==> config.mk <==
export PLATFORM = asap7
export DESIGN_NAME = adc_capture
export DESIGN_NICKNAME = d
export VERILOG_FILES = /design/src/rtl/adc_capture_pkg.sv /design/src/rtl/sample_fifo.sv /design/src/rtl/adc_capture.sv
export SDC_FILE = /design/constraint.sdc
export NUM_CORES = 1
export LEC_CHECK = 0
export BUFFER_PORTS_ARGS = -buffer_cell BUFx2_ASAP7_75t_R
export CORE_MARGIN = 0.75
export CORE_UTILIZATION = 42
export CORNER = TC
export DETAILED_ROUTE_END_ITERATION = 12
export GPL_TIMING_DRIVEN = 0
export PLACE_DENSITY = 0.72
export SETUP_SLACK_MARGIN = 30.0
export SYNTH_ARGS = -nofsm -noshare
export SYNTH_HDL_FRONTEND = slang
export SYNTH_SLANG_ARGS = --single-unit
==> constraint.sdc <==
# times in ps, capacitances in fF
create_clock -name clk_in -period 420 [get_ports clk_in]
set_input_delay 63 -clock clk_in [delete_from_list [all_inputs] [get_ports clk_in]]
set_output_delay 63 -clock clk_in [all_outputs]
set_load 10 [all_outputs]
==> src/rtl/adc_capture_pkg.sv <==
// rtl/adc_capture_pkg.sv - shared types and constants for the ADC capture engine
package adc_capture_pkg;

  localparam int SAMPLE_W   = 12;
  localparam int FRAME_BITS = 16;
  localparam int PAIR_W     = 2 * SAMPLE_W;

  typedef enum logic [2:0] {
    ST_IDLE  = 3'd0,
    ST_SETUP = 3'd1,
    ST_SHIFT = 3'd2,
    ST_WRITE = 3'd3,
    ST_QUIET = 3'd4
  } state_t;

  typedef enum logic [1:0] {
    BYTE_A_HI = 2'd0,
    BYTE_A_LO = 2'd1,
    BYTE_B_HI = 2'd2,
    BYTE_B_LO = 2'd3
  } byte_idx_t;

  // Pair layout is {A[11:0], B[11:0]}; tag fills the upper nibble of the high bytes.
  function automatic logic [7:0] pick_byte(input logic [1:0]        idx,
                                           input logic [PAIR_W-1:0] pair,
                                           input logic [3:0]        tag);
    logic [7:0] b;
    case (idx)
      BYTE_A_HI: b = {tag, pair[23:20]};
      BYTE_A_LO: b = pair[19:12];
      BYTE_B_HI: b = {tag, pair[11:8]};
      default:   b = pair[7:0];
    endcase
    return b;
  endfunction

endpackage

==> src/rtl/sample_fifo.sv <==
// rtl/sample_fifo.sv - synchronous sample-pair FIFO with occupancy count
module sample_fifo #(
  parameter int AW = 4,
  parameter int DW = 24
) (
  input  logic          clk_i,
  input  logic          reset_i,
  input  logic          push_i,
  input  logic          pop_i,
  input  logic [DW-1:0] wdata_i,
  output logic [DW-1:0] rdata_o,
  output logic          full_o,
  output logic          empty_o,
  output logic [AW:0]   count_o
);
  logic [DW-1:0] mem_q [2**AW];
  logic [AW-1:0] wr_q, rd_q;
  logic [AW:0]   count_q;
  logic          do_push, do_pop;

  assign full_o  = (count_q == (AW+1)'(2**AW));
  assign empty_o = (count_q == '0);
  assign count_o = count_q;
  assign rdata_o = mem_q[rd_q];

  // A pop frees the slot the simultaneous push lands in, so full does not block it.
  assign do_pop  = pop_i && !empty_o;
  assign do_push = push_i && (!full_o || do_pop);

  always_ff @(posedge clk_i) begin
    if (do_push) mem_q[wr_q] <= wdata_i;
  end

  always_ff @(posedge clk_i) begin
    if (reset_i) begin
      wr_q    <= '0;
      rd_q    <= '0;
      count_q <= '0;
    end else begin
      if (do_push) wr_q <= wr_q + AW'(1);
      if (do_pop)  rd_q <= rd_q + AW'(1);
      case ({do_push, do_pop})
        2'b10:   count_q <= count_q + (AW+1)'(1);
        2'b01:   count_q <= count_q - (AW+1)'(1);
        default: count_q <= count_q;
      endcase
    end
  end

endmodule

==> src/rtl/adc_capture.sv <==
// rtl/adc_capture.sv - dual-channel serial ADC capture serving bytes on the f2h pipe.
// Define ADC_CAPTURE_TAG_EN to carry a 4-bit frame sequence number in bytes 0 and 2.
module adc_capture
  import adc_capture_pkg::*;
#(
  parameter logic [6:0] CHANNEL    = 7'd1,
  parameter int         SCLK_DIV   = 3,
  parameter int         SAMPLE_DIV = 1088,
  parameter int         FIFO_AW    = 4
) (
  input  logic             clk_in,
  input  logic             reset,
  input  logic             enable,
  input  logic [6:0]       chanAddr,
  output logic [7:0]       f2hData,
  output logic             f2hValid,
  input  logic             f2hReady,
  output logic             adc_cs,
  output logic             adc_sclk,
  input  logic             adc_d0,
  input  logic             adc_d1,
  output logic             overflow,
  output logic [FIFO_AW:0] fifo_level
);
  localparam int TW = $clog2(SAMPLE_DIV);
  localparam int CW = $clog2(2 * SCLK_DIV);
  localparam int BW = $clog2(FRAME_BITS);

  if (SAMPLE_DIV < 36 * SCLK_DIV) begin : g_div_check
    $error("adc_capture: SAMPLE_DIV must be at least 36*SCLK_DIV");
  end

  state_t              state_q, state_d;
  logic [TW-1:0]       tick_q;
  logic [CW-1:0]       div_q, div_d;
  logic [BW-1:0]       bit_q, bit_d;
  logic                phase_q, phase_d;
  logic                tick, last_div, capture, write;
  logic                d0_q, d1_q;
  logic [SAMPLE_W-1:0] sh_a_q, sh_b_q;
  logic [1:0]          idx_q;
  logic                ovf_q, fifo_full, fifo_empty, pop;
  logic [PAIR_W-1:0]   head_pair;
  logic [3:0]          head_tag;

  assign tick     = (tick_q == TW'(SAMPLE_DIV - 1));
  assign last_div = (div_q == CW'(SCLK_DIV - 1));

  always_ff @(posedge clk_in) begin
    if (reset) begin
      tick_q  <= '0;
      state_q <= ST_IDLE;
      div_q   <= '0;
      bit_q   <= '0;
      phase_q <= 1'b0;
    end else begin
      tick_q  <= tick ? '0 : tick_q + TW'(1);
      state_q <= state_d;
      div_q   <= div_d;
      bit_q   <= bit_d;
      phase_q <= phase_d;
    end
  end

  always_comb begin
    state_d  = state_q;
    div_d    = div_q;
    bit_d    = bit_q;
    phase_d  = phase_q;
    capture  = 1'b0;
    write    = 1'b0;
    adc_cs   = 1'b1;
    adc_sclk = 1'b1;
    case (state_q)
      ST_IDLE: begin
        if (tick && enable) begin
          state_d = ST_SETUP;
          div_d   = '0;
        end
      end
      ST_SETUP: begin
        adc_cs = 1'b0;
        if (last_div) begin
          state_d = ST_SHIFT;
          div_d   = '0;
          bit_d   = '0;
          phase_d = 1'b0;
        end else begin
          div_d = div_q + CW'(1);
        end
      end
      ST_SHIFT: begin
        // phase_q=0 is the SCLK low half; its final edge samples the registered input.
        adc_cs   = 1'b0;
        adc_sclk = phase_q;
        if (last_div) begin
          div_d   = '0;
          phase_d = !phase_q;
          if (!phase_q) capture = 1'b1;
          else if (bit_q == BW'(FRAME_BITS - 1)) state_d = ST_WRITE;
          else bit_d = bit_q + BW'(1);
        end else begin
          div_d = div_q + CW'(1);
        end
      end
      ST_WRITE: begin
        write   = 1'b1;
        state_d = ST_QUIET;
        div_d   = '0;
      end
      ST_QUIET: begin
        if (div_q == CW'(2 * SCLK_DIV - 1)) state_d = ST_IDLE;
        else div_d = div_q + CW'(1);
      end
      default: state_d = ST_IDLE;
    endcase
  end

  always_ff @(posedge clk_in) begin
    d0_q <= adc_d0;
    d1_q <= adc_d1;
  end

  // Only the trailing 12 bits of the frame survive; the leading ones shift out the top.
  always_ff @(posedge clk_in) begin
    if (reset) begin
      sh_a_q <= '0;
      sh_b_q <= '0;
    end else if (capture) begin
      sh_a_q <= {sh_a_q[SAMPLE_W-2:0], d0_q};
      sh_b_q <= {sh_b_q[SAMPLE_W-2:0], d1_q};
    end
  end

`ifdef ADC_CAPTURE_TAG_EN
  localparam int FDW = PAIR_W + 4;
  logic [3:0]     seq_q;
  logic [FDW-1:0] fifo_wdata, fifo_rdata;

  always_ff @(posedge clk_in) begin
    if (reset)      seq_q <= '0;
    else if (write) seq_q <= seq_q + 4'd1;
  end

  assign fifo_wdata = {seq_q, sh_a_q, sh_b_q};
  assign head_tag   = fifo_rdata[FDW-1 -: 4];
  assign head_pair  = fifo_rdata[PAIR_W-1:0];
`else
  localparam int FDW = PAIR_W;
  logic [FDW-1:0] fifo_wdata, fifo_rdata;

  assign fifo_wdata = {sh_a_q, sh_b_q};
  assign head_tag   = 4'h0;
  assign head_pair  = fifo_rdata;
`endif

  sample_fifo #(.AW(FIFO_AW), .DW(FDW)) u_fifo (
    .clk_i   (clk_in),
    .reset_i (reset),
    .push_i  (write),
    .pop_i   (pop),
    .wdata_i (fifo_wdata),
    .rdata_o (fifo_rdata),
    .full_o  (fifo_full),
    .empty_o (fifo_empty),
    .count_o (fifo_level)
  );

  assign f2hValid = (chanAddr == CHANNEL) && !fifo_empty;
  assign pop      = f2hValid && f2hReady && (idx_q == BYTE_B_LO);
  assign f2hData  = f2hValid ? pick_byte(idx_q, head_pair, head_tag) : 8'h00;
  assign overflow = ovf_q;

  always_ff @(posedge clk_in) begin
    if (reset) begin
      idx_q <= '0;
      ovf_q <= 1'b0;
    end else begin
      if (f2hValid && f2hReady) idx_q <= idx_q + 2'd1;
      if (write && fifo_full && !pop) ovf_q <= 1'b1;
    end
  end

endmodule

==> results of run 1 <==
==> synth_stat cells <==
library cell / count
OR5x2: 1
BUFx3: 27
INVx1: 237
NOR2x2: 3
AO33x2: 1
NAND2x1: 416
AOI221x1: 1
XOR2x2: 5
AND5x2: 2
AO21x1: 27
OR3x1: 51
BUFx2: 166
FAx1: 2
NOR2x1: 18
AOI211x1: 2
AND4x1: 5
AOI21x1: 209
NOR3x1: 1
OR4x1: 16
AND2x2: 219
OAI21x1: 12
OR2x2: 13
OR5x1: 11
AND5x1: 5
DFFHQNx1: 452
OA21x2: 189
AND3x1: 44
XNOR2x2: 5
OA211x2: 222
BUFx4: 5
AO32x1: 2
AO31x2: 1
OA33x2: 32
BUFx6f: 19
==> registers in the layout (all words and copies together) (netlist names), named ones only <==
signal,cells
u_fifo.count_o,5
bit_q,4
div_q,3
phase_q,1
sh_b_q,12
d0_q,1
u_fifo.wr_q,4
d1_q,1
sh_a_q,12
u_fifo.mem_q,384
idx_q,2
state_q,3
u_fifo.rd_q,4
tick_q,11
overflow,1
==> power groups by stage <==
stage | registers, mW | clock network (mW) | logic (mW)
6_report | 1.27 | 1.01 | 0.0116
5_1_grt | 1.27 | 1.05 | 0.0122
4_1_cts | 1.28 | 1.01 | 0.0116
3_5_place_dp | 1.32 | 0 | 0.0105
3_3_place_gp | 1.32 | 0 | 0.0104
2_1_floorplan | 1.32 | 0 | 0.00698
==> metal layers <==
layer | global-route usage [%] | share of wire, % | up-vias
M1 | - | - | 8210
M2 | 27.3 | 35 | 12600
M3 | 24.8 | 49 | 1704
M4 | 3.11 | 13 | 204
M5 | 2.19 | 2.8 | 0
M6 | 0 | 0 | 0
M7 | 0 | 0 | -
==> cell families after synthesis <==
group | count (synthesis) | share of synthesized area [%]
xor gates and xnor gates | 10 | 0.512
DFF | 452 | 42.1
buffers and inverters | 454 | 8.98
AOI/OAI and AO/OA | 698 | 25.3
and+or+nand+nor | 805 | 23.0
adders and majority gates | 2 | 0.130
==> critical path: stages, from the launching register on <==
cell	delay, ps
DFFHQNx1	55
BUFx6f	26
BUFx12f	25
BUFx12f	21
BUFx12f	23
OA211x2	31
OR3x1	37
AND3x1	22
OR3x1	29
AND3x1	23
BUFx6f	26
==> final cells by class <==
| class | count | area (sq um) | area share, % |
|---|---|---|---|
| clock buffer | 36 | 10.4 | 3.01 |
| buffer | 217 | 23.6 | 6.85 |
| clock inverter | 9 | 1.20 | 0.347 |
| inverter | 237 | 10.5 | 3.04 |
| tap | 251 | 7.32 | 2.13 |
| sequential | 452 | 132 | 38.3 |
| multi-input combinational | 1515 | 153 | 44.6 |
| timing repair buffer | 56 | 6.07 | 1.76 |
==> worst max path at each step <==
stage	from	to	cells after the start
after CTS	flip-flop	f2hData[1]	10
after global routing	flip-flop	f2hData[7]	10
after detailed placement	chanAddr[6]	u_fifo.count_o[3]	13
final	flip-flop	f2hData[4]	10
after floorplan	chanAddr[6]	u_fifo.count_o[3]	12
after global placement	chanAddr[6]	u_fifo.count_o[3]	13
==> timing repair <==
item / in CTS / in global routing
pin swaps: 11 / 27
gates cloned: 10 / 1
setup buffers: 7 / 3
endpoints found under the hold margin: 7 / 0
endpoints found under the setup margin: 16 / 46
gates resized for setup: 211 / 13
hold buffers: 7 / 0
==> impl_metrics.ini, run 1 <==
[route]
wl_m4_mm = 1.08
drcViolationCount = 0
finalWirelength_mm = 8.43
m3WireLength_mm = 4.13
wl_m2_mm = 2.97
drt_iter0_drc = 505
viasPerCell = 8.19
drt-pass1-iter-count = 4
num_vias = 22700
drtAntennaViolNets = 0
wire_per_inst_um = 3.04

[power_and_ir_drop]
p_total_mw = 2.30
p_leak_nw = 408
vdd_drop_max_mv = 3.81
p_sw_mw = 0.482
p_comb_share_pct = 0.5
p_int_mw = 1.82
p_sw_share_pct = 21.0
cellPowerDensity_nw_per_um2 = 6680
power.clock.fraction_pct = 44.1
power.share.sequential_pct = 55.4

[placed_design]
io_buffers = 28
dpl_worst_slack_ps = -20.4
place_area_sq_um = 323
place.detailed.hpwl_mm = 6.24
dp.cells = 2700
routabilityCongestion = 0.646

[cells_and_area]
final_cell_mix = 451 x DFFHQNx1, 413 x NAND2x1, 233 x INVx1
final_design_area_no_fill_sq_um = 344
nFillCells = 3488
finalNonFillerCells = 2773
diodes = 0
area_delta_synth_final_pct = 9.96
final_layout_size_suffix_gt1_share_pct = 40.5
layout_commonest_cell = DFFHQNx1
final_util_pct = 46.7
fin_nets = 2519

[synthesis]
ys_warn_count = 1
syn-num-nets = 2436
synth_area_leader_cell = DFFHQNx1
ys_top_cells_by_area = DFFHQNx1 42%, NAND2x1 12%, OA211x2 8.3%
yosysSeqAreaShare_pct = 42.1
syn_area_sq_um = 313
ys_seq_elements = 452
syn_inst = 2421
ys_types = 34
syn_avg_cell_area_sq_um = 0.129
synth_top_area_share_pct = 42.1

[grt]
grt_pass1_wl_mm = 12.1
grt_max_degree = 27
grt_pass1_vias = 19800
overflow = 0
grt_use_total_pct = 11.8

[sta]
max_slew_margin_pct = 56.2
fmax_mhz = 2030
whs_ps = 4.62
timing.final.crit_share_pct = 117
setup_violations = 8
period_needed_ps = 493
setup_ws_ps = -73.4
rsz0062_at_grt = yes
finalClockSkew_ps = 9.89
finalHoldViolations = 0
drv_slew = 0
finalSetupTns_ps = -535
worst_pin_slew_ps = 140

[setup_path]
crit_type = reg -> out
reg2reg_slack_ps = 11
arrival_ps = 430
r2r-end = u_fifo.count_o[3]
reg2reg_depth = 12
reg2reg_from = u_fifo.count_o[4]
cp.required_ps = 357
crit_fanout = 7
worstSetupStartpointType = flip-flop
end_kind = output port

[floorplanning]
ios = 30
rows = 100
fp.dieArea_sq_um = 829
die_x_um = 28.8
start_util_pct = 42.5
core_sq_um = 736
fp.dieH_um = 28.8

[status]
status = finished, violations left
violations = negative setup slack

[clocking]
root_buffer = BUFx8
htreeDepth = 1
clock_latency_ps = 97
cts_sinks = 452
cts_buffers = 25
cts_tree = built
clk_pin_slew_worst_paths_ps = 18
cts_buffer_depth = 3

[hold_path]
min_to = idx_q[1]
hold_depth = 3
hp-class = in -> reg
min_from = f2hReady

[job]
drv.max_cap_violation_count = 0
(Power assumes the default switching activity.)
==> run 2: changes to the inputs <==
Settings changed: CORE_UTILIZATION 42 to 57, PLACE_DENSITY 0.72 to 0.89.
==> impl_metrics.ini, run 2 (synthesis results as in run 1) <==
[setup_path]
crit_top_cell = BUFx6f
crit_buf_inv = 5
path_cells = BUFx6f, BUFx12f, BUFx12f, BUFx6f, OA211x2, OR3x1, AND3x1, OR3x1, AND3x1, BUFx6f
reg2reg_slack_ps = 8
cp.required_ps = 357
reg2reg_depth = 12
crit_fanout = 7
arrival_ps = 429
critical-path-top-delay-family = buffers and inverters
worstSetupPathDepth = 10
worstSetupStartpointType = flip-flop
reg2reg_from = u_fifo.count_o[3]
end_kind = output port
max_stage_delay_ps = 54
crit_type = reg -> out
cp_slowest_cell = DFFHQNx1

[sta]
drv_slew = 0
worst_pin_slew_ps = 135
setup_ws_ps = -72.1
max_slew_margin_pct = 57.8
timing.final.crit_share_pct = 117
period_needed_ps = 492
rsz0062_at_grt = yes
whs_ps = 6.33
finalHoldViolations = 0
fmax_mhz = 2030
finalClockSkew_ps = 11.2
setup_violations = 8
finalSetupTns_ps = -557

[cells_and_area]
largest_reg_flops = 384
regArea_sq_um = 132
diodes = 0
finalNonFillerCells = 2694
final_cell_mix = 451 x DFFHQNx1, 412 x NAND2x1, 232 x INVx1
final_layout_size_suffix_gt1_share_pct = 40.6
reg_top3 = u_fifo.mem_q (384), sh_a_q (12), sh_b_q (12)
top_register = u_fifo.mem_q
final_util_pct = 62.8
layout_commonest_cell = DFFHQNx1
area_delta_synth_final_pct = 8.99
fin_nets = 2521
final_design_area_no_fill_sq_um = 341
nFillCells = 2328
multiInputGateArea_sq_um = 153

[placed_design]
dp.cells = 2621
place_area_sq_um = 320
io_buffers = 28
place.detailed.hpwl_mm = 5.92
dpl_worst_slack_ps = -24.3
routabilityCongestion = 0.692

[floorplanning]
fp.dieH_um = 24.9
fp.dieArea_sq_um = 622
rows = 86
core_sq_um = 543
start_util_pct = 57.6
ios = 30
die_x_um = 24.9

[clocking]
root_buffer = BUFx8
cts_buffer_depth = 3
clock_latency_ps = 98
cts_buffers = 24
cts_sinks = 452
htreeDepth = 1
cts_tree = built
clk_pin_slew_worst_paths_ps = 19

[hold_path]
hp-class = in -> reg
hold_depth = 3
min_from = f2hReady

[power_and_ir_drop]
p_total_mw = 2.22
vdd_drop_max_mv = 4.01
p_leak_nw = 408
cellPowerDensity_nw_per_um2 = 6500

[grt]
grt_use_total_pct = 15.5
gr-usage-m4_pct = 5.10
grt_max_degree = 27
overflow = 0
grt-busiest-layer = M2
grt_pass1_wl_mm = 11.8
grt_pass1_vias = 20300
m3_usage_pct = 32.9
grtUsagem2_pct = 33.8

[route]
drcViolationCount = 0
wl_m4_mm = 1.32
wire_per_inst_um = 3.03
drtAntennaViolNets = 0
num_vias = 23100
wl_m2_mm = 2.51
viasPerCell = 8.58
drt-pass1-iter-count = 4
finalWirelength_mm = 8.16
drt_iter0_drc = 550
m3WireLength_mm = 4.03

[status]
violations = negative setup slack
status = finished, violations left

[job]
drv.max_cap_violation_count = 0
## run 2: per-layer routing
metal	vias up	share of wire, %
M7	-	0
M6	0	0.21
M5	20	3.4
M4	310	16
M3	2128	49
M2	12500	31
M1	8213	-
## run 2: area by class of cell
cell class / count / share of cell area [%]
inverter: 237 / 3.08
timing repair buffer: 59 / 1.90
clock inverter: 9 / 0.308
multi-input combinational: 1515 / 45.0
tap: 172 / 1.47
clock buffer: 33 / 2.71
buffer: 217 / 6.93
sequential: 452 / 38.6
## run 2: power breakdown
group | internal, mW | switching (mW) | total [mW]
clock | 0.476 | 0.458 | 0.934
sequential | 1.27 | 0.00125 | 1.27
combinational | 0.00560 | 0.00573 | 0.0116
total | 1.75 | 0.465 | 2.22
## run 2: path summary, 6_finish.rpt
kind,end
worst max-delay path,f2hData[5]
worst min-delay path,idx_q[0]
worst max register to register,u_fifo.count_o[3]
worst min register to register,bit_q[3]
## run 2: worst register-to-register path: cells and delay by family, from the launching register on
family | cells | stage delay (ps)
AO/OA/AOI/OAI | 2 | 64
AND/OR/NAND/NOR | 4 | 159
buffers and inverters | 4 | 80
flip-flops | 1 | 58
adder cells (fa/ha/maj) | 2 | 49
## run 2: timing repair
| item | in CTS | in global routing |
|---|---|---|
| endpoints found under the hold margin | 6 | 0 |
| setup buffers | 7 | 8 |
| hold buffers | 7 | 0 |
| setup endpoints to repair | 12 | 51 |
| pin swaps | 17 | 22 |
| gates resized for setup | 215 | 15 |
| gates cloned | 9 | 0 |
==> run 3: changes to the inputs <==
Settings changed: BUFFER_PORTS_ARGS -buffer_cell BUFx2_ASAP7_75t_R to default, DONT_BUFFER_PORTS from default to 1, SKIP_LAST_GASP from default to 1.
==> impl_metrics.ini, run 3 (synthesis results as in run 1) <==
[sta]
finalHoldViolations = 0
fmax_mhz = 2090
max_slew_margin_pct = 56.1
finalClockSkew_ps = 10.5
finalSetupTns_ps = -444
setup_ws_ps = -59.1
timing.final.crit_share_pct = 114
drv_slew = 0
setup_violations = 8
rsz0062_at_grt = yes
worst_pin_slew_ps = 140
period_needed_ps = 479
whs_ps = 4.46

[cells_and_area]
diodes = 0
final_util_pct = 62.2
finalNonFillerCells = 2664
final_layout_size_suffix_gt1_share_pct = 40.0
final_design_area_no_fill_sq_um = 337
top_register = u_fifo.mem_q
layout_commonest_cell = DFFHQNx1
area_delta_synth_final_pct = 7.82
reg_top3 = u_fifo.mem_q (384), sh_a_q (12), sh_b_q (12)
largest_reg_flops = 384
final_cell_mix = 451 x DFFHQNx1, 414 x NAND2x1, 230 x INVx1
nFillCells = 2364
fin_nets = 2491

[setup_path]
arrival_ps = 416
reg2reg_slack_ps = 5
crit_type = reg -> out
r2r-end = u_fifo.count_o[3]
worstSetupStartpointType = flip-flop
crit_fanout = 7
reg2reg_from = u_fifo.count_o[3]
end_kind = output port
reg2reg_depth = 12
cp.required_ps = 357

[route]
drt_iter0_drc = 484
wire_per_inst_um = 3.01
drcViolationCount = 0
drtAntennaViolNets = 0
wl_m4_mm = 1.35
dr.max_layer_used = M7
viasPerCell = 8.54
drt-pass1-iter-count = 5
m3WireLength_mm = 3.94
num_vias = 22800
finalWirelength_mm = 8.02
wl_m2_mm = 2.42

[placed_design]
place_area_sq_um = 318
routabilityCongestion = 0.679
dpl_worst_slack_ps = -16.4
dp.cells = 2593
place.detailed.hpwl_mm = 5.88
io_buffers = 0

[power_and_ir_drop]
vdd_drop_max_mv = 3.40
cellPowerDensity_nw_per_um2 = 6630
p_total_mw = 2.24
p_leak_nw = 396

[clocking]
clk_pin_slew_worst_paths_ps = 18
cts_buffer_depth = 3
cts_tree = built
clock_latency_ps = 99
cts_buffers = 24
root_buffer = BUFx8
cts_sinks = 452
htreeDepth = 1

[grt]
grt_pass1_vias = 20200
grt_use_total_pct = 15.3
grt_pass1_wl_mm = 11.7
overflow = 0
grt_max_degree = 26

[floorplanning]
die_x_um = 24.9
start_util_pct = 57.6
rows = 86
fp.dieH_um = 24.9
fp.dieArea_sq_um = 622
core_sq_um = 543
ios = 30

[hold_path]
min_from = f2hReady
min_to = idx_q[1]
hold_depth = 3
hp-class = in -> reg

[status]
violations = negative setup slack
status = finished, violations left

[job]
drv.max_cap_violation_count = 0
-- run 3: how the worst max path moves through the flow --
| stage | endpoint | cells after the start | from |
|---|---|---|---|
| after floorplan | u_fifo.count_o[3] | 12 | chanAddr[6] |
| after global placement | u_fifo.count_o[3] | 12 | chanAddr[6] |
| after detailed placement | u_fifo.count_o[3] | 12 | chanAddr[6] |
| after CTS | f2hData[2] | 9 | flip-flop |
| after global routing | f2hData[4] | 9 | flip-flop |
| final | f2hData[6] | 9 | flip-flop |
-- run 3: metal layers --
metal / up-vias / track usage (%)
M1: 8153 / -
M4: 260 / 5.63
M5: 12 / 3.88
M3: 2124 / 32.0
M7: - / 0
M2: 12200 / 33.1
M6: 4 / 0
-- run 3: timing repair --
item                                    in CTS  in global routing
gates cloned                                 6                  0
setup buffers                                9                  3
pin swaps                                   15                  7
endpoints found under the setup margin      12                 67
hold buffers                                11                  0
gates resized for setup                    159                  8
hold endpoints to repair                     7                  0
-- run 3: worst max-delay path, cell delays in order (launching register included) --
cell,delay [ps]
DFFHQNx1,54
BUFx6f,26
BUFx12f,24
BUFx12f,20
BUFx12f,25
OA211x2,31
OR3x1,36
AND3x1,21
OR3x1,30
AND3x2,35
-- run 3: power breakdown --
part           internal, mW  switching, mW  leakage (nW)
sequential             1.27        0.00125          97.4
combinational       0.00475        0.00534           282
clock                 0.496          0.460          16.0
-- run 3: layout make-up --
| cell class | instances | area, sq um | share of cell area (%) |
|---|---|---|---|
| Multi-Input combinational cell | 1515 | 154 | 45.6 |
| Clock inverter | 6 | 1.31 | 0.389 |
| Clock buffer | 36 | 9.72 | 2.88 |
| Tap cell | 172 | 5.02 | 1.49 |
| Inverter | 237 | 10.5 | 3.12 |
| Sequential cell | 452 | 132 | 39.1 |
| Timing Repair Buffer | 29 | 3.05 | 0.903 |
| Buffer | 217 | 22.0 | 6.53 |
